Note: the PDK is modified. The flow below ran on ASAP7 with modified .lib files, in which the cells' delays, pin capacitances and power were randomly rescaled. The results are therefore not those of the original ASAP7. The other PDK files (.lef, .gds, wire RC) are unchanged.

--- src/rtl/drive_arbiter.sv ---
`default_nettype none
// ============================================================================
// drive_arbiter : shares one H-bridge between line follower, servo and e-stop
// Rev 1.0 - initial release
// ============================================================================
module drive_arbiter #(
  parameter int DEAD_CYCLES = 100000,
  parameter int RAMP_STEP   = 250,
  parameter int RAMP_DIV    = 1000
) (
  input  logic        clk,
  input  logic        rst_n,
  input  logic [3:0]  follow_dir,
  input  logic [11:0] follow_duty_a,
  input  logic [11:0] follow_duty_b,
  input  logic        servo_req,
  output logic        servo_grant,
  input  logic        estop,
  output logic [3:0]  Direction,
  output logic [11:0] DutyA,
  output logic [11:0] DutyB,
  output logic [2:0]  arb_state
);

  typedef enum logic [2:0] {
    RUN       = 3'd0,
    RAMP_DOWN = 3'd1,
    DEAD      = 3'd2,
    HOLD      = 3'd3,
    FAULT     = 3'd4
  } state_t;

  localparam int RW = (RAMP_DIV > 1) ? $clog2(RAMP_DIV) : 1;
  localparam int DW = (DEAD_CYCLES > 1) ? $clog2(DEAD_CYCLES) : 1;

  localparam logic [RW-1:0] c_ramp_last = RW'(RAMP_DIV - 1);
  localparam logic [DW-1:0] c_dead_last = DW'(DEAD_CYCLES - 1);
  // A step wider than the duty range simply lands on the target.
  localparam logic [11:0]   c_step      = (RAMP_STEP > 4095) ? 12'd4095 : 12'(RAMP_STEP);

  state_t        state_q, state_d;
  logic [3:0]    dir_q, dir_d;
  logic [11:0]   duty_a_q, duty_a_d;
  logic [11:0]   duty_b_q, duty_b_d;
  logic          grant_q, grant_d;
  logic          flag_q, flag_d;
  logic [RW-1:0] ramp_cnt_q, ramp_cnt_d;
  logic [DW-1:0] dead_cnt_q, dead_cnt_d;

  logic          w_tick;
  logic [11:0]   w_tgt_a, w_tgt_b;
  logic [11:0]   w_ramp_a, w_ramp_b;
  logic          w_duties_zero;

  function automatic logic [11:0] ramp_to(input logic [11:0] cur, input logic [11:0] tgt);
    logic [11:0] diff;
    if (cur < tgt) begin
      diff    = tgt - cur;
      ramp_to = (diff > c_step) ? cur + c_step : tgt;
    end else begin
      diff    = cur - tgt;
      ramp_to = (diff > c_step) ? cur - c_step : tgt;
    end
  endfunction

  assign w_tick        = (ramp_cnt_q == c_ramp_last);
  assign w_duties_zero = (duty_a_q == 12'd0) && (duty_b_q == 12'd0);

  // Duties only chase the follower while it agrees with the live direction.
  always_comb begin
    w_tgt_a = 12'd0;
    w_tgt_b = 12'd0;
    if (state_q == RUN && !servo_req && follow_dir != 4'd0 && follow_dir == dir_q) begin
      w_tgt_a = follow_duty_a;
      w_tgt_b = follow_duty_b;
    end
  end

  assign w_ramp_a = w_tick ? ramp_to(duty_a_q, w_tgt_a) : duty_a_q;
  assign w_ramp_b = w_tick ? ramp_to(duty_b_q, w_tgt_b) : duty_b_q;

  always_comb begin
    state_d    = state_q;
    dir_d      = dir_q;
    duty_a_d   = 12'd0;
    duty_b_d   = 12'd0;
    grant_d    = 1'b0;
    flag_d     = 1'b0;
    dead_cnt_d = '0;
    ramp_cnt_d = w_tick ? '0 : ramp_cnt_q + RW'(1);

    case (state_q)
      RUN: begin
        duty_a_d = w_ramp_a;
        duty_b_d = w_ramp_b;
        if (servo_req) begin
          state_d = RAMP_DOWN;
          flag_d  = 1'b1;
        end else if (follow_dir == 4'd0) begin
          if (w_duties_zero) dir_d = 4'd0;
        end else if (dir_q == 4'd0) begin
          dir_d = follow_dir;
        end else if (follow_dir != dir_q) begin
          state_d = RAMP_DOWN;
        end
      end

      RAMP_DOWN: begin
        duty_a_d = w_ramp_a;
        duty_b_d = w_ramp_b;
        flag_d   = flag_q & servo_req;
        if (!flag_d && follow_dir == dir_q) begin
          state_d = RUN;
        end else if (w_ramp_a == 12'd0 && w_ramp_b == 12'd0) begin
          dir_d   = 4'd0;
          state_d = flag_d ? HOLD : DEAD;
        end
      end

      DEAD: begin
        dir_d      = 4'd0;
        dead_cnt_d = dead_cnt_q + DW'(1);
        // Loading the new direction on the exit edge keeps the zero gap exact.
        if (dead_cnt_q == c_dead_last) begin
          state_d    = RUN;
          dead_cnt_d = '0;
          if (!servo_req) dir_d = follow_dir;
        end
      end

      HOLD: begin
        dir_d   = 4'd0;
        grant_d = servo_req;
        flag_d  = servo_req;
        if (!servo_req) state_d = DEAD;
      end

      FAULT: begin
        dir_d = 4'd0;
        if (!estop) state_d = DEAD;
      end

      default: begin
        dir_d   = 4'd0;
        state_d = DEAD;
      end
    endcase

    if (estop) begin
      state_d    = FAULT;
      dir_d      = 4'd0;
      duty_a_d   = 12'd0;
      duty_b_d   = 12'd0;
      grant_d    = 1'b0;
      flag_d     = 1'b0;
      dead_cnt_d = '0;
    end
  end

  always_ff @(posedge clk) begin
    if (!rst_n) begin
      state_q    <= RUN;
      dir_q      <= 4'd0;
      duty_a_q   <= 12'd0;
      duty_b_q   <= 12'd0;
      grant_q    <= 1'b0;
      flag_q     <= 1'b0;
      ramp_cnt_q <= '0;
      dead_cnt_q <= '0;
    end else begin
      state_q    <= state_d;
      dir_q      <= dir_d;
      duty_a_q   <= duty_a_d;
      duty_b_q   <= duty_b_d;
      grant_q    <= grant_d;
      flag_q     <= flag_d;
      ramp_cnt_q <= ramp_cnt_d;
      dead_cnt_q <= dead_cnt_d;
    end
  end

  assign Direction   = dir_q;
  assign DutyA       = duty_a_q;
  assign DutyB       = duty_b_q;
  assign servo_grant = grant_q;
  assign arb_state   = state_q;

endmodule
`default_nettype wire

--- config.mk ---
export PLATFORM = asap7
export DESIGN_NAME = drive_arbiter
export DESIGN_NICKNAME = d
export VERILOG_FILES = /design/src/rtl/drive_arbiter.sv
export SDC_FILE = /design/constraint.sdc
export NUM_CORES = 1
export LEC_CHECK = 0
export BUFFER_PORTS_ARGS = -buffer_cell BUFx2_ASAP7_75t_R
export CAP_MARGIN = 20
export CORE_MARGIN = 2.5
export CORE_UTILIZATION = 55
export CORNER = TC
export DETAILED_ROUTE_END_ITERATION = 12
export PLACE_DENSITY = 0.75
export RECOVER_POWER = 25
export SLEW_MARGIN = 20
export SYNTH_ARGS = -nofsm -noshare
export SYNTH_HDL_FRONTEND = slang
export SYNTH_SLANG_ARGS = --single-unit
export TC_NLDM_LIB_FILES = /design/modified/asap7sc7p5t_AO_RVT_TT_nldm_211120.lib /design/modified/asap7sc7p5t_INVBUF_RVT_TT_nldm_220122.lib /design/modified/asap7sc7p5t_OA_RVT_TT_nldm_211120.lib /design/modified/asap7sc7p5t_SIMPLE_RVT_TT_nldm_211120.lib /design/modified/asap7sc7p5t_SEQ_RVT_TT_nldm_220123.lib
--- constraint.sdc ---
# times in ps, capacitances in fF
create_clock -name clk -period 700 [get_ports clk]
set_clock_uncertainty 20 [all_clocks]
set_input_delay 175 -clock clk [delete_from_list [all_inputs] [get_ports clk]]
set_output_delay 175 -clock clk [all_outputs]
set_load 1 [all_outputs]
--- asap7_excerpts/config.mk ---
# From asap7/config.mk (excerpt)
# A value set with ?= is a default, which the design's own settings replace.
export DONT_USE_CELLS          = *x1p*_ASAP7* *xp*_ASAP7*
export DONT_USE_CELLS          += SDF* ICG*
export MIN_ROUTING_LAYER       ?= M2
export MIN_CLK_ROUTING_LAYER   ?= M4
export MAX_ROUTING_LAYER       ?= M7
--- asap7_excerpts/tech.lef ---
# From asap7/lef/asap7_tech_1x_201209.lef (excerpt)
LAYER M2
  TYPE ROUTING ;
  DIRECTION HORIZONTAL ;
  WIDTH 0.018 ;
  PITCH 0.045 0.036 ;
END M2
LAYER M3
  TYPE ROUTING ;
  DIRECTION VERTICAL ;
  PITCH 0.036 ;
  WIDTH 0.018 ;
END M3
LAYER M4
  TYPE ROUTING ;
  DIRECTION HORIZONTAL ;
  PITCH 0.048 ;
  WIDTH 0.024 ;
END M4
LAYER M5
  TYPE ROUTING ;
  DIRECTION VERTICAL ;
  PITCH 0.048 ;
  WIDTH 0.024 ;
END M5
LAYER M6
  TYPE ROUTING ;
  DIRECTION HORIZONTAL ;
  PITCH 0.064 ;
  WIDTH 0.032 ;
END M6
LAYER M7
  TYPE ROUTING ;
  DIRECTION VERTICAL ;
  PITCH 0.064 ;
  WIDTH 0.032 ;
  TYPE ROUTING ;
  DIRECTION VERTICAL ;
END M7
# From asap7/lef/asap7sc7p5t_28_R_1x_220121a.lef (excerpt)
SITE asap7sc7p5t
  CLASS CORE ;
  SIZE 0.054 BY 0.270 ;
END asap7sc7p5t
--- asap7_excerpts/setRC.tcl ---
# From asap7/setRC.tcl (excerpt)
# Resistance in kohm and capacitance in fF, per um of wire. Final timing uses extracted values instead.
set_layer_rc -layer M2 -resistance 4.62311E-02 -capacitance 1.84542E-01
set_layer_rc -layer M3 -resistance 3.63251E-02 -capacitance 1.53955E-01
set_layer_rc -layer M4 -resistance 2.03083E-02 -capacitance 1.89434E-01
set_layer_rc -layer M5 -resistance 1.93005E-02 -capacitance 1.71593E-01
set_layer_rc -layer M6 -resistance 1.18619E-02 -capacitance 1.76146E-01
set_layer_rc -layer M7 -resistance 1.25311E-02 -capacitance 1.47030E-01
set_wire_rc -signal -resistance 3.23151E-02 -capacitance 1.73323E-01
set_wire_rc -clock -resistance 5.13971E-02 -capacitance 1.44549E-01
--- asap7_excerpts/modified/cells.lib ---
/* modified .lib (not the original values) */
/* Excerpt of the modified library that the flow read. It holds, for a selection of cell families,
   the type with the most instances after synthesis of run 1. Some cells of the worst setup path
   after layout of run 1 are included. Delay tables are given for some arcs of that path, cut to the
   rows and columns near its slews and loads. Where several tables fit an arc's edges, the slowest
   sets its delay; tables that set no delay on this path are left out. The other tables are samples,
   cut to their first index points. All files have the units and conditions of the first. Other
   cells, attributes and tables are omitted. */
/* /design/modified/asap7sc7p5t_AO_RVT_TT_nldm_211120.lib (modified) */
library (asap7sc7p5t_AO_RVT_TT_nldm_211120) {
  delay_model : table_lookup;
  capacitive_load_unit (1,ff);
  leakage_power_unit : "1pW";
  time_unit : "1ps";
  voltage_unit : "1V";
  nom_voltage : 0.7;
  lu_table_template (delay_template_7x7_x1) {
    variable_1 : input_net_transition;
    variable_2 : total_output_net_capacitance;
  }
  cell (AO21x1_ASAP7_75t_R) {
    area : 0.08748;
    leakage_power () {
      value : 144.386;
    }
    pin (Y) {
      direction : output;
      function : "(A1 * A2) + (B)";
    }
    pin (A1) {
      direction : input;
      capacitance : 0.611627;
    }
    pin (A2) {
      direction : input;
      capacitance : 0.627022;
    }
    pin (B) {
      direction : input;
      capacitance : 0.627811;
    }
  }
  cell (AO31x2_ASAP7_75t_R) {
    area : 0.23328;
    pin (Y) {
      direction : output;
      function : "(A1 * A2 * A3) + (B)";
      timing () {
        related_pin : "A1";
        timing_sense : positive_unate;
        timing_type : combinational;
        cell_rise (delay_template_7x7_x1) {
          index_1 ("10, 20");
          index_2 ("1.44, 2.88");
          values ( \
            "15.1265, 17.6545", \
            "17.1948, 19.7201" \
          );
        }
      }
    }
    pin (A1) {
      direction : input;
      capacitance : 1.21832;
    }
    pin (A2) {
      direction : input;
      capacitance : 1.13403;
    }
    pin (A3) {
      direction : input;
      capacitance : 1.12272;
    }
    pin (B) {
      direction : input;
      capacitance : 1.00295;
    }
  }
}
/* /design/modified/asap7sc7p5t_INVBUF_RVT_TT_nldm_220122.lib (modified) */
library (asap7sc7p5t_INVBUF_RVT_TT_nldm_211120) {
  lu_table_template (delay_template_7x7_x1) {
    variable_1 : input_net_transition;
    variable_2 : total_output_net_capacitance;
  }
  cell (BUFx2_ASAP7_75t_R) {
    area : 0.0729;
    leakage_power () {
      value : 137.79;
    }
    pin (Y) {
      direction : output;
      function : "A";
      timing () {
        related_pin : "A";
        timing_sense : positive_unate;
        timing_type : combinational;
        cell_rise (delay_template_7x7_x1) {
          index_1 ("5, 10");
          index_2 ("2.88, 5.76, 11.52");
          values ( \
            "14.7562, 19.1099, 27.4449", \
            "16.0008, 20.4342, 28.7196" \
          );
        }
      }
    }
    pin (A) {
      direction : input;
      capacitance : 0.577021;
    }
  }
  cell (INVx1_ASAP7_75t_R) {
    area : 0.04374;
    leakage_power () {
      value : 81.8541;
    }
    pin (Y) {
      direction : output;
      function : "!A";
      timing () {
        related_pin : "A";
        timing_sense : negative_unate;
        timing_type : combinational;
        cell_rise (delay_template_7x7_x1) {
          index_1 ("5, 10, 20");
          index_2 ("0.72, 1.44");
          values ( \
            "4.14429, 5.90475", \
            "5.21962, 6.96954", \
            "6.95592, 9.16116" \
          );
        }
      }
    }
    pin (A) {
      direction : input;
      capacitance : 0.458747;
    }
  }
}
/* /design/modified/asap7sc7p5t_OA_RVT_TT_nldm_211120.lib (modified) */
library (asap7sc7p5t_OA_RVT_TT_nldm_211120) {
  lu_table_template (delay_template_7x7_x1) {
    variable_1 : input_net_transition;
    variable_2 : total_output_net_capacitance;
  }
  cell (OA211x2_ASAP7_75t_R) {
    area : 0.11664;
    pin (Y) {
      direction : output;
      function : "(A1 * B * C) + (A2 * B * C)";
      timing () {
        related_pin : "B";
        timing_sense : positive_unate;
        timing_type : combinational;
        when : "(A1 * A2 * C)";
        cell_fall (delay_template_7x7_x1) {
          index_1 ("5, 10");
          index_2 ("1.44, 2.88");
          values ( \
            "19.6504, 21.8955", \
            "20.6278, 22.8917" \
          );
        }
      }
    }
    pin (A1) {
      direction : input;
      capacitance : 0.366069;
    }
    pin (A2) {
      direction : input;
      capacitance : 0.387681;
    }
    pin (B) {
      direction : input;
      capacitance : 0.295359;
    }
    pin (C) {
      direction : input;
      capacitance : 0.303341;
    }
  }
  cell (OA21x2_ASAP7_75t_R) {
    area : 0.10206;
    leakage_power () {
      value : 238.281;
    }
    pin (Y) {
      direction : output;
      function : "(A1 * B) + (A2 * B)";
    }
    pin (A1) {
      direction : input;
      capacitance : 0.416013;
    }
    pin (A2) {
      direction : input;
      capacitance : 0.438668;
    }
    pin (B) {
      direction : input;
      capacitance : 0.42949;
    }
  }
}
/* /design/modified/asap7sc7p5t_SIMPLE_RVT_TT_nldm_211120.lib (modified) */
library (asap7sc7p5t_SIMPLE_RVT_TT_nldm_211120) {
  lu_table_template (delay_template_7x7_x1) {
    variable_1 : input_net_transition;
    variable_2 : total_output_net_capacitance;
  }
  power_lut_template (power_template_7x7_x1) {
    variable_1 : input_transition_time;
    variable_2 : total_output_net_capacitance;
  }
  cell (AND3x1_ASAP7_75t_R) {
    area : 0.08748;
    leakage_power () {
      value : 166.254;
    }
    pin (Y) {
      direction : output;
      function : "(A * B * C)";
      internal_power () {
        related_pin : "C";
        rise_power (power_template_7x7_x1) {
          index_1 ("5, 10, 20");
          index_2 ("0.72, 1.44");
          values ( \
            "0.149994, 0.156537", \
            "0.145061, 0.151304", \
            "0.13779, 0.143454" \
          );
        }
      }
    }
    pin (A) {
      direction : input;
      capacitance : 0.642833;
    }
    pin (B) {
      direction : input;
      capacitance : 0.602786;
    }
    pin (C) {
      direction : input;
      capacitance : 0.601996;
    }
  }
  cell (AND4x2_ASAP7_75t_R) {
    area : 0.11664;
    pin (Y) {
      direction : output;
      function : "(A * B * C * D)";
      timing () {
        related_pin : "D";
        timing_sense : positive_unate;
        timing_type : combinational;
        cell_rise (delay_template_7x7_x1) {
          index_1 ("5, 10, 20");
          index_2 ("5.76, 11.52, 23.04, 46.08");
          values ( \
            "29.4277, 37.3957, 51.8549, 79.8868", \
            "30.0075, 37.9725, 52.4404, 80.4602", \
            "30.9796, 38.9246, 53.405, 81.4191" \
          );
        }
      }
    }
    pin (A) {
      direction : input;
      capacitance : 0.647571;
    }
    pin (B) {
      direction : input;
      capacitance : 0.600759;
    }
    pin (C) {
      direction : input;
      capacitance : 0.598064;
    }
    pin (D) {
      direction : input;
      capacitance : 0.616739;
    }
  }
  cell (MAJx2_ASAP7_75t_R) {
    area : 0.13122;
    leakage_power () {
      value : 304.794;
    }
    pin (Y) {
      direction : output;
      function : "(A * B) + (A * C) + (B * C)";
      timing () {
        related_pin : "A";
        timing_sense : positive_unate;
        timing_type : combinational;
        cell_rise (delay_template_7x7_x1) {
          index_1 ("5, 10, 20");
          index_2 ("1.44, 2.88");
          values ( \
            "20.9342, 24.649", \
            "22.3593, 26.0666", \
            "25.4841, 29.1769" \
          );
        }
      }
    }
    pin (A) {
      direction : input;
      capacitance : 0.567737;
    }
    pin (B) {
      direction : input;
      capacitance : 1.07132;
    }
    pin (C) {
      direction : input;
      capacitance : 0.91106;
    }
  }
  cell (NAND2x1_ASAP7_75t_R) {
    area : 0.08748;
    leakage_power () {
      value : 98.5343;
    }
    pin (Y) {
      direction : output;
      function : "(!A) + (!B)";
    }
    pin (A) {
      direction : input;
      capacitance : 0.831754;
    }
    pin (B) {
      direction : input;
      capacitance : 0.831878;
    }
  }
  cell (NAND2x2_ASAP7_75t_R) {
    area : 0.1458;
    pin (Y) {
      direction : output;
      function : "(!A) + (!B)";
      timing () {
        related_pin : "B";
        timing_sense : negative_unate;
        timing_type : combinational;
        cell_rise (delay_template_7x7_x1) {
          index_1 ("10, 20, 40");
          index_2 ("1.44, 2.88");
          values ( \
            "8.75075, 11.3438", \
            "11.4332, 14.3814", \
            "15.2875, 19.2494" \
          );
        }
      }
    }
    pin (A) {
      direction : input;
      capacitance : 1.61452;
    }
    pin (B) {
      direction : input;
      capacitance : 1.7132;
    }
  }
  cell (NOR2x1_ASAP7_75t_R) {
    area : 0.08748;
    leakage_power () {
      value : 116.529;
    }
    pin (Y) {
      direction : output;
      function : "(!A * !B)";
      timing () {
        related_pin : "A";
        timing_sense : negative_unate;
        timing_type : combinational;
        cell_rise (delay_template_7x7_x1) {
          index_1 ("5, 10");
          index_2 ("0.72, 1.44");
          values ( \
            "6.17244, 8.03836", \
            "7.17242, 9.05307" \
          );
        }
      }
    }
    pin (A) {
      direction : input;
      capacitance : 1.02139;
    }
    pin (B) {
      direction : input;
      capacitance : 1.03752;
    }
  }
  cell (OR3x1_ASAP7_75t_R) {
    area : 0.08748;
    leakage_power () {
      value : 155.095;
    }
    pin (Y) {
      direction : output;
      function : "(A) + (B) + (C)";
    }
    pin (A) {
      direction : input;
      capacitance : 0.526443;
    }
    pin (B) {
      direction : input;
      capacitance : 0.492225;
    }
    pin (C) {
      direction : input;
      capacitance : 0.49248;
    }
  }
  cell (OR4x1_ASAP7_75t_R) {
    area : 0.10206;
    pin (Y) {
      direction : output;
      function : "(A) + (B) + (C) + (D)";
      timing () {
        related_pin : "B";
        timing_sense : positive_unate;
        timing_type : combinational;
        cell_rise (delay_template_7x7_x1) {
          index_1 ("10, 20, 40");
          index_2 ("1.44, 2.88");
          values ( \
            "9.78177, 12.8175", \
            "11.3901, 14.4354", \
            "13.6219, 16.702" \
          );
        }
      }
    }
    pin (A) {
      direction : input;
      capacitance : 0.530596;
    }
    pin (B) {
      direction : input;
      capacitance : 0.491151;
    }
    pin (C) {
      direction : input;
      capacitance : 0.487522;
    }
    pin (D) {
      direction : input;
      capacitance : 0.504836;
    }
  }
  cell (XNOR2x2_ASAP7_75t_R) {
    area : 0.16038;
    leakage_power () {
      value : 449.42;
    }
    pin (Y) {
      direction : output;
      function : "(A * B) + (!A * !B)";
      timing () {
        related_pin : "B";
        timing_sense : positive_unate;
        timing_type : combinational;
        when : "A";
        cell_rise (delay_template_7x7_x1) {
          index_1 ("10, 20, 40");
          index_2 ("1.44, 2.88, 5.76");
          values ( \
            "17.6551, 20.4456, 25.2321", \
            "20.1029, 22.8782, 27.6601", \
            "24.4339, 27.2476, 32.0242" \
          );
        }
      }
      internal_power () {
        related_pin : "B";
        when : "!A";
        rise_power (power_template_7x7_x1) {
          index_1 ("5, 10");
          index_2 ("1.44, 2.88, 5.76");
          values ( \
            "0.778609, 0.791071, 0.803317", \
            "0.772314, 0.78426, 0.796057" \
          );
        }
      }
    }
    pin (A) {
      direction : input;
      capacitance : 1.06992;
    }
    pin (B) {
      direction : input;
      capacitance : 1.03438;
    }
  }
}
/* /design/modified/asap7sc7p5t_SEQ_RVT_TT_nldm_220123.lib (modified) */
library (asap7sc7p5t_SEQ_RVT_TT_nldm_220123) {
  lu_table_template (delay_template_7x7) {
    variable_1 : input_net_transition;
    variable_2 : total_output_net_capacitance;
  }
  power_lut_template (passive_power_template_7x1) {
    variable_1 : input_transition_time;
  }
  cell (DFFHQNx1_ASAP7_75t_R) {
    area : 0.2916;
    leakage_power () {
      value : 307.848;
    }
    pin (QN) {
      direction : output;
      function : "IQN";
      timing () {
        related_pin : "CLK";
        timing_sense : non_unate;
        timing_type : rising_edge;
        cell_rise (delay_template_7x7) {
          index_1 ("5, 10");
          index_2 ("0.72, 1.44");
          values ( \
            "45.0102, 49.6882", \
            "46.6668, 51.3501" \
          );
        }
      }
    }
    pin (CLK) {
      direction : input;
      capacitance : 0.356052;
      internal_power () {
        when : "(!D * !QN)";
        fall_power (passive_power_template_7x1) {
          index_1 ("5, 10");
          values ( \
            "0.883709, 0.878424" \
          );
        }
      }
    }
    pin (D) {
      direction : input;
      capacitance : 0.419117;
    }
    ff (IQN,IQNN) {
      clocked_on : "CLK";
      next_state : "!D";
    }
  }
}
The following results are with the modified .lib, not the original.
Cells and area after synthesis of run 1, for the excerpt's cell types
{ "synth_cells_by_type": {"columns": ["cell", "n", "area_um2"], "rows": [
  ["AND3x1", 92, 8.048],
  ["XNOR2x2", 66, 10.585],
  ["AO21x1", 66, 5.774],
  ["INVx1", 61, 2.668],
  ["DFFHQNx1", 60, 17.496],
  ["NAND2x1", 60, 5.249],
  ["BUFx2", 56, 4.082],
  ["OR3x1", 53, 4.636],
  ["OA21x2", 41, 4.184],
  ["OA211x2", 36, 4.199],
  ["OR4x1", 22, 2.245],
  ["NOR2x1", 18, 1.575],
  ["MAJx2", 15, 1.968],
  ["AO31x2", 11, 2.566],
  ["NAND2x2", 4, 0.583],
  ["AND4x2", 2, 0.233],
  ["types not in the excerpt (36)", 423, 52.226],
  ["total", 1086, 128.319]
]} }

Slew, load and delay along the final worst setup path of run 1
Loads are pin plus wire capacitance. Wire resistance can move a delay away from a plain table lookup.
{ "layout_path_start": {"path_type": "in2reg", "input_arrival_ps": 175.0} }
{ "layout_path_arcs": {"columns": ["cell", "arc", "edges", "wire_delay_in_ps", "in_slew_ps", "fanout", "load_cap_fF", "cell_delay_ps"], "rows": [
  ["BUFx2", "A -> Y", "rise -> rise", 0.1, 0.2, 5, 5.62, 17.3],
  ["OR4x1", "B -> Y", "rise -> rise", 0.4, 21.4, 2, 1.88, 12.4],
  ["AND4x2", "D -> Y", "rise -> rise", 0.2, 10.7, 19, 16.49, 39.9],
  ["BUFx6f", "A -> Y", "rise -> rise", 6.5, 58.5, 32, 25.24, 25.6],
  ["AND3x1", "C -> Y", "rise -> rise", 13.9, 53.2, 7, 6.31, 33.0],
  ["XNOR2x2", "B -> Y", "rise -> rise", 0.4, 38.8, 2, 2.61, 26.4],
  ["AND4x1", "D -> Y", "rise -> rise", 0.2, 13.3, 2, 1.80, 22.4],
  ["AO31x2", "A1 -> Y", "rise -> rise", 0.2, 14.8, 1, 1.14, 15.6],
  ["XNOR2x2", "A -> Y", "rise -> fall", 0.1, 8.3, 2, 1.97, 26.7],
  ["AOI211x1", "B -> Y", "fall -> rise", 0.2, 10.4, 2, 1.50, 13.0],
  ["AND3x1", "C -> Y", "rise -> rise", 0.1, 19.7, 12, 9.23, 36.3],
  ["NAND2x1", "B -> Y", "rise -> fall", 3.1, 56.2, 4, 3.19, 23.0],
  ["AO221x1", "B2 -> Y", "fall -> fall", 0.2, 28.5, 1, 0.62, 23.2],
  ["OA211x2", "B -> Y", "fall -> fall", 0.1, 8.5, 2, 1.42, 20.3],
  ["OR4x1", "D -> Y", "fall -> fall", 0.1, 8.6, 2, 1.16, 20.7],
  ["OR4x1", "C -> Y", "fall -> fall", 0.1, 9.0, 5, 4.73, 28.1],
  ["NAND2x2", "B -> Y", "fall -> rise", 0.4, 22.7, 4, 2.85, 14.9],
  ["AO21x2", "A1 -> Y", "rise -> rise", 0.2, 16.6, 1, 0.53, 14.2]
]} }
{ "layout_path_end": {"arrival_time_ps": 614.3, "required_time_ps": 710.6, "path_slack_ps": 96.3} }

The following results are with the modified .lib, not the original.
==> results of run 1 <==
path summary, 6_finish.rpt:
path | endpoint | startpoint | depth (start not counted) | slack (ps)
hold reg to reg | ramp_cnt_q[2] | ramp_cnt_q[2] | 2 | 31
setup / recovery | Direction[0] | follow_dir[1] | 18 | 96
hold / removal | ramp_cnt_q[2] | ramp_cnt_q[2] | 2 | 31
setup reg to reg | Direction[0] | arb_state[2] | 17 | 159
routing by layer:
metal | global-route usage [%] | routed length, um
M7 | 0 | 0
M6 | 0 | 0
M5 | 1.31 | 67
M4 | 2.84 | 501
M3 | 16.9 | 1470
M2 | 22.8 | 1210
metrics by stage:
step,instances,total power [mW]
3_3_place_gp,1183,0.288
4_1_cts,1197,0.348
2_1_floorplan,1086,0.279
3_5_place_dp,1183,0.288
6_report,1197,0.349
5_1_grt,1197,0.357
sequential cells by signal (all words and copies together) (netlist names):
signal,cells
dead_cnt_q,17
DutyA,12
DutyB,12
ramp_cnt_q,10
Direction,4
arb_state,3
flag_q,1
servo_grant,1
Yosys cell counts (all sizes together):
cell type	count	area share, %
AND3	95	6.6
BUF	84	5.7
AND2	80	5.5
AO21	74	5.1
XNOR2	73	9.2
NAND2	64	4.5
INV	62	2.1
DFFHQN	60	14
OR3	54	3.7
OA21	41	3.3
AND5	38	3.5
OR2	38	2.6
AND4	37	3.0
OA211	36	3.3
AOI21	23	2.1
OAI21	22	2.0
OR4	22	1.7
NOR2	19	1.3
AO32	18	1.6
XOR2	16	2.1
MAJ	15	1.5
AOI211	14	1.9
AO221	13	1.5
AO31	11	2.0
NAND3	10	1.5
OA31	10	1.7
AO211	9	1.6
AO22	9	0.92
AOI221	8	1.3
OA22	8	0.91
OR5	8	0.73
NOR3	5	0.62
OAI22	4	0.45
AOI22	2	0.23
OA221	2	0.36
AO33	1	0.11
OA222	1	0.14
area by class of cell:
cell class | count | area, um^2 | share of cell area [%]
multi-input cells | 880 | 101 | 77.0
clock inverters | 2 | 0.117 | 0.0891
clock buffers | 12 | 1.27 | 0.968
inverters | 62 | 2.73 | 2.08
repair buffers | 71 | 5.35 | 4.09
well taps | 110 | 3.21 | 2.45
flip-flops and latches | 60 | 17.5 | 13.4
cell usage in the layout, fill, tap and decap left out, types with 9 or more instances in the layout:
cell,n
AO32x1,18
OAI21x1,22
AND5x1,38
AND3x1,92
BUFx4,9
OA211x2,36
MAJx2,15
AND4x1,35
AOI21x1,23
AO22x1,9
XOR2x2,10
AOI211x1,14
INVx1,62
OA21x2,41
OR3x1,53
XNOR2x2,66
OR4x1,22
OA31x2,10
AO21x1,66
AO211x2,9
NAND2x1,60
BUFx2,63
NOR2x1,18
AND2x2,79
AO221x1,13
AO31x2,11
DFFHQNx1,60
OR2x2,38
kinds of logic after synthesis:
group	synth area share, %
AND/OR/NAND/NOR	35.2
AO/OA/AOI/OAI	30.5
buffers and inverters	7.81
XOR/XNOR	11.3
flip-flops	13.6
adder cells (fa/ha/maj)	1.53
worst register-to-register path, stage delays in order (launching register included):
cell and delay [ps]:
DFFHQNx1 75, AND2x4 25, AND4x2 43, BUFx6f 32, AND3x1 47, XNOR2x2 27, AND4x1 23, AO31x2 16
XNOR2x2 27, AOI211x1 13, AND3x1 36, NAND2x1 26, AO221x1 23, OA211x2 20, OR4x1 21, OR4x1 28
NAND2x2 15, AO21x2 14
power groups by stage:
stage	Clock [mW]	Sequential (mW)	Combinational (mW)
5_1_grt	0.0678	0.162	0.127
2_1_floorplan	0	0.166	0.113
4_1_cts	0.0639	0.162	0.122
3_3_place_gp	0	0.166	0.122
6_report	0.0631	0.162	0.124
3_5_place_dp	0	0.166	0.122
==> run metrics, run 1 <==
gr ovfl total 0; Synth Net Count 1118; Buf+Inv Stages, Crit Path 2; CP Launch Type primary input; sequential fraction of the synthesis area 13.6%; post-route worst setup slack 96.3 ps; clock share of power 18.1%; worst-margin pin slew 127 ps; switching power 0.0894 mW; dpl cell area 130 um^2; slowest CP cell AND4x2; Final Util 57.9%; CP Capture Type flop; Starting Density 56.7%; Pint 0.259 mW; Ys Warns 1; PostCTS Resize Cnt 0; RSZ-0062 raised after global routing no; Pleak 203 nW; Mapped Area 128 um^2; kind of critical path primary input to flop; max-slew violations 0; Max Clk Rate 1660 MHz; Max Root-Sink Buffers 2; die outline width 20.3 um; First DRT Iteration DRCs 354; crit-path most repeated cell OR4x1; routability congestion estimate 0.596; Chip Height 20.3 um; Final ANT Viol Nets 0; Crit Path Max Fanout 32; Crit path max-delay family simple AND/OR/NAND/NOR gates; max cap viols 0; Final min period 604 ps; die area 411 um^2; CTS H-tree lvls 3; CTS Root Cell BUFx4; final instance area 131 um^2; share of cells above drive strength 1 39.9%; Rel. slew slack 60.4%; setup TNS 0 ps; CTS tree done; Cell Chain, Critical Path BUFx2 > OR4x1 > AND4x2 > BUFx6f > AND3x1 > XNOR2x2 > AND4x1 > AO31x2 > XNOR2x2 > AOI211x1 > AND3x1 > NAND2x1 > AO221x1 > OA211x2 > OR4x1 > OR4x1 > NAND2x2 > AO21x2; Fin. Hold Viols 0; run status finished clean; # setup viols final 0; DRT Pass-1 Iters 4; first-pass GRT wire length 4930 um; via/cell ratio 9.06; Hold Crit Class flop to flop; Min Hold Slack 31.1 ps; Arrival @ worst endpoint 614 ps; DRC errors left 0; Avg Inst Size Synth 0.118 um^2; Routed WL 3250 um; Detailed Place HPWL 2500 um; switching share of power 25.6%; post-CTS setup buffer count 0; final period utilization 86.2%; PortBufs 63; IO Count 64; Area Overhead vs Synth 2.07%; Clk Latency, worst-skew pair 42 ps; FF+latch count, synth 60; peak supply drop 0.000953 V; diode count 0; Gate power share 35.5%; WL/cell 2.71 um; clock-pin slew on the worst setup and hold paths 12 ps; Rows 55; largest net degree at the start of global routing 34; Clock Sinks 60; Synth cell types 52; post-synthesis instance total 1086; fill count 1253; routed vias 10843; Pwr Density 2660 nW/um^2; hold_buf cts 0; core footprint 226 um^2; Required @ worst endpoint 711 ps; Reg power frac 46.4%; Worst path max stage delay 40 ps; TritonCTS Buffers 9; GRT Total Usage 9.05%; vias in the first global route 9152; Net count, final 1116; pre-CTS setup slack 66.1 ps
(Power assumes the default switching activity.)
==> run 2, diff against run 1 <==
==> constraint.sdc (replaced) <==
# times in ps, capacitances in fF
create_clock -name clk -period 690 [get_ports clk]
set_clock_uncertainty 20 [all_clocks]
set_input_delay 172.5 -clock clk [delete_from_list [all_inputs] [get_ports clk]]
set_output_delay 172.5 -clock clk [all_outputs]
set_load 1 [all_outputs]
The following results are with the modified .lib, not the original.
==> run metrics, run 2 (same netlist as run 1, synthesis figures left out) <==
run status finished clean; Area Overhead vs Synth 2.74%; Fin. Hold Viols 0 (unchanged); die area 411 um^2 (unchanged); max reg flops 17 (unchanged); share of cells above drive strength 1 40.2% (+0.31 points); RSZ-0062 raised after global routing no; commonest non-fill, non-tap cell in the layout AND3x1; routability congestion estimate 0.610 (+2.3%); final period utilization 87.7%; first-pass GRT wire length 5040 um (+2.2%); Required @ worst endpoint 701 ps (-10 ps); Top reg by flops dead_cnt_q; hold_buf cts 0 (unchanged); final instance area 132 um^2 (+0.66%); Net count, final 1118 (+0.18%); PostCTS Resize Cnt 0 (unchanged); Max Root-Sink Buffers 2 (unchanged); max-slew violations 0 (unchanged); post-CTS setup buffer count 0 (unchanged); Routed WL 3340 um (+3.0%); Pleak 204 nW (+0.72%); max cap viols 0 (unchanged); Rows 55 (unchanged); total power 0.369 mW (+5.6%); PortBufs 63 (unchanged); Final ANT Viol Nets 0 (unchanged); GRT Total Usage 9.31% (+0.27 points); worst-margin pin slew 121 ps (-5.99 ps); gr ovfl total 0 (unchanged); setup TNS 0 ps (unchanged); Clock Sinks 60 (unchanged); most frequent cells in the layout AND3x1, AND2x2, XNOR2x2, AO21x1, BUFx2; Hold Crit Class flop to flop; die outline width 20.3 um (unchanged); fill count 1219 (-2.7%); WL/cell 2.78 um (+2.6%); Clk Latency, worst-skew pair 43 ps (about the same); Max Clk Rate 1650 MHz; CP Capture Type flop; Rel. slew slack 62.3% (+1.9 points); Arrival @ worst endpoint 616 ps (+2 ps); DRC errors left 0 (unchanged); Detailed Place HPWL 2560 um (+2.4%); First DRT Iteration DRCs 420 (+19%); largest net degree at the start of global routing 34 (unchanged); Final min period 605 ps; vias in the first global route 9450 (+3.3%); CTS H-tree lvls 3 (unchanged); dpl cell area 130 um^2 (+0.18%); Crit Path Max Fanout 25 (-22%); via/cell ratio 9.18 (+1.3%); CTS Root Cell BUFx4; Chip Height 20.3 um (unchanged); IO Count 64 (unchanged); TritonCTS Buffers 9 (unchanged); routed vias 11026 (+1.7%); CP Launch Type primary input; Pwr Density 2800 nW/um^2 (+4.9%); peak supply drop 0.00135 V (+41%); R2R setup slack 141 ps (-17 ps); CTS tree done; clock-pin slew on the worst setup and hold paths 14 ps (about the same); core footprint 226 um^2 (unchanged); diode count 0 (unchanged); DRT Pass-1 Iters 4 (unchanged); # setup viols final 0 (unchanged); Starting Density 56.7% (unchanged); kind of critical path primary input to flop
run 2: cell count changes in the layout (fill, tap and decap cells not counted):
cell / delta
INVx1: -1
CKINVDCx5p33: +1
BUFx4f: -1
BUFx6f: +1
INVx4: +3
BUFx16f: +1
BUFx3: +1
BUFx5: -1
run 2: where the power goes:
group	internal [mW]	switching [mW]
registers	0.162	0.00161
logic	0.0653	0.0609
clock network	0.0427	0.0355
run 2: worst max-delay path: stages:
cell	delay, ps
BUFx2	17
XOR2x1	19
AND4x2	43
BUFx6f	28
AND3x1	32
XNOR2x2	26
AND4x1	23
AO31x2	16
XNOR2x2	27
AOI211x1	12
AND3x1	37
NAND2x1	24
AO221x1	23
OA211x2	20
OR4x1	21
OR4x1	28
NAND2x2	15
AO21x2	14
run 2: area by class of cell:
class                   instances  area (um^2)  area share (%)
clock inverters                 5        0.656           0.498
inverters                      62         2.73            2.07
clock buffers                  11         1.36            1.03
repair buffers                 73         5.58            4.24
multi-input cells             880          101            76.5
well taps                     110         3.21            2.43
flip-flops and latches         60         17.5            13.3
run 2: worst paths after layout:
kind | from | end | cells past startpoint
min | dead_cnt_q[2] | dead_cnt_q[2] | 2
min reg2reg | dead_cnt_q[2] | dead_cnt_q[2] | 2
max | follow_dir[2] | Direction[0] | 18
max reg2reg | arb_state[2] | Direction[0] | 17
run 2: stage by stage:
stage                     hold slack (ps)  setup WS [ps]  instances  util [%]
after global placement               29.7           56.0       1185      57.4
after detailed placement             30.8           50.5       1185      57.4
final                                31.1           84.8       1201      58.3
after global routing                 33.1           80.1       1201      58.3
after CTS                            31.2           93.4       1201      58.3
after floorplan                      28.9            130       1086         -
run 2: layer usage:
layer | GRT usage, % | vias to the layer above | wire length (um)
M5 | 1.45 | 2 | 75
M4 | 3.35 | 92 | 499
M7 | 0 | - | 0
M3 | 17.6 | 1010 | 1520
M1 | - | 4027 | -
M6 | 0 | 0 | 3
M2 | 22.7 | 5895 | 1240
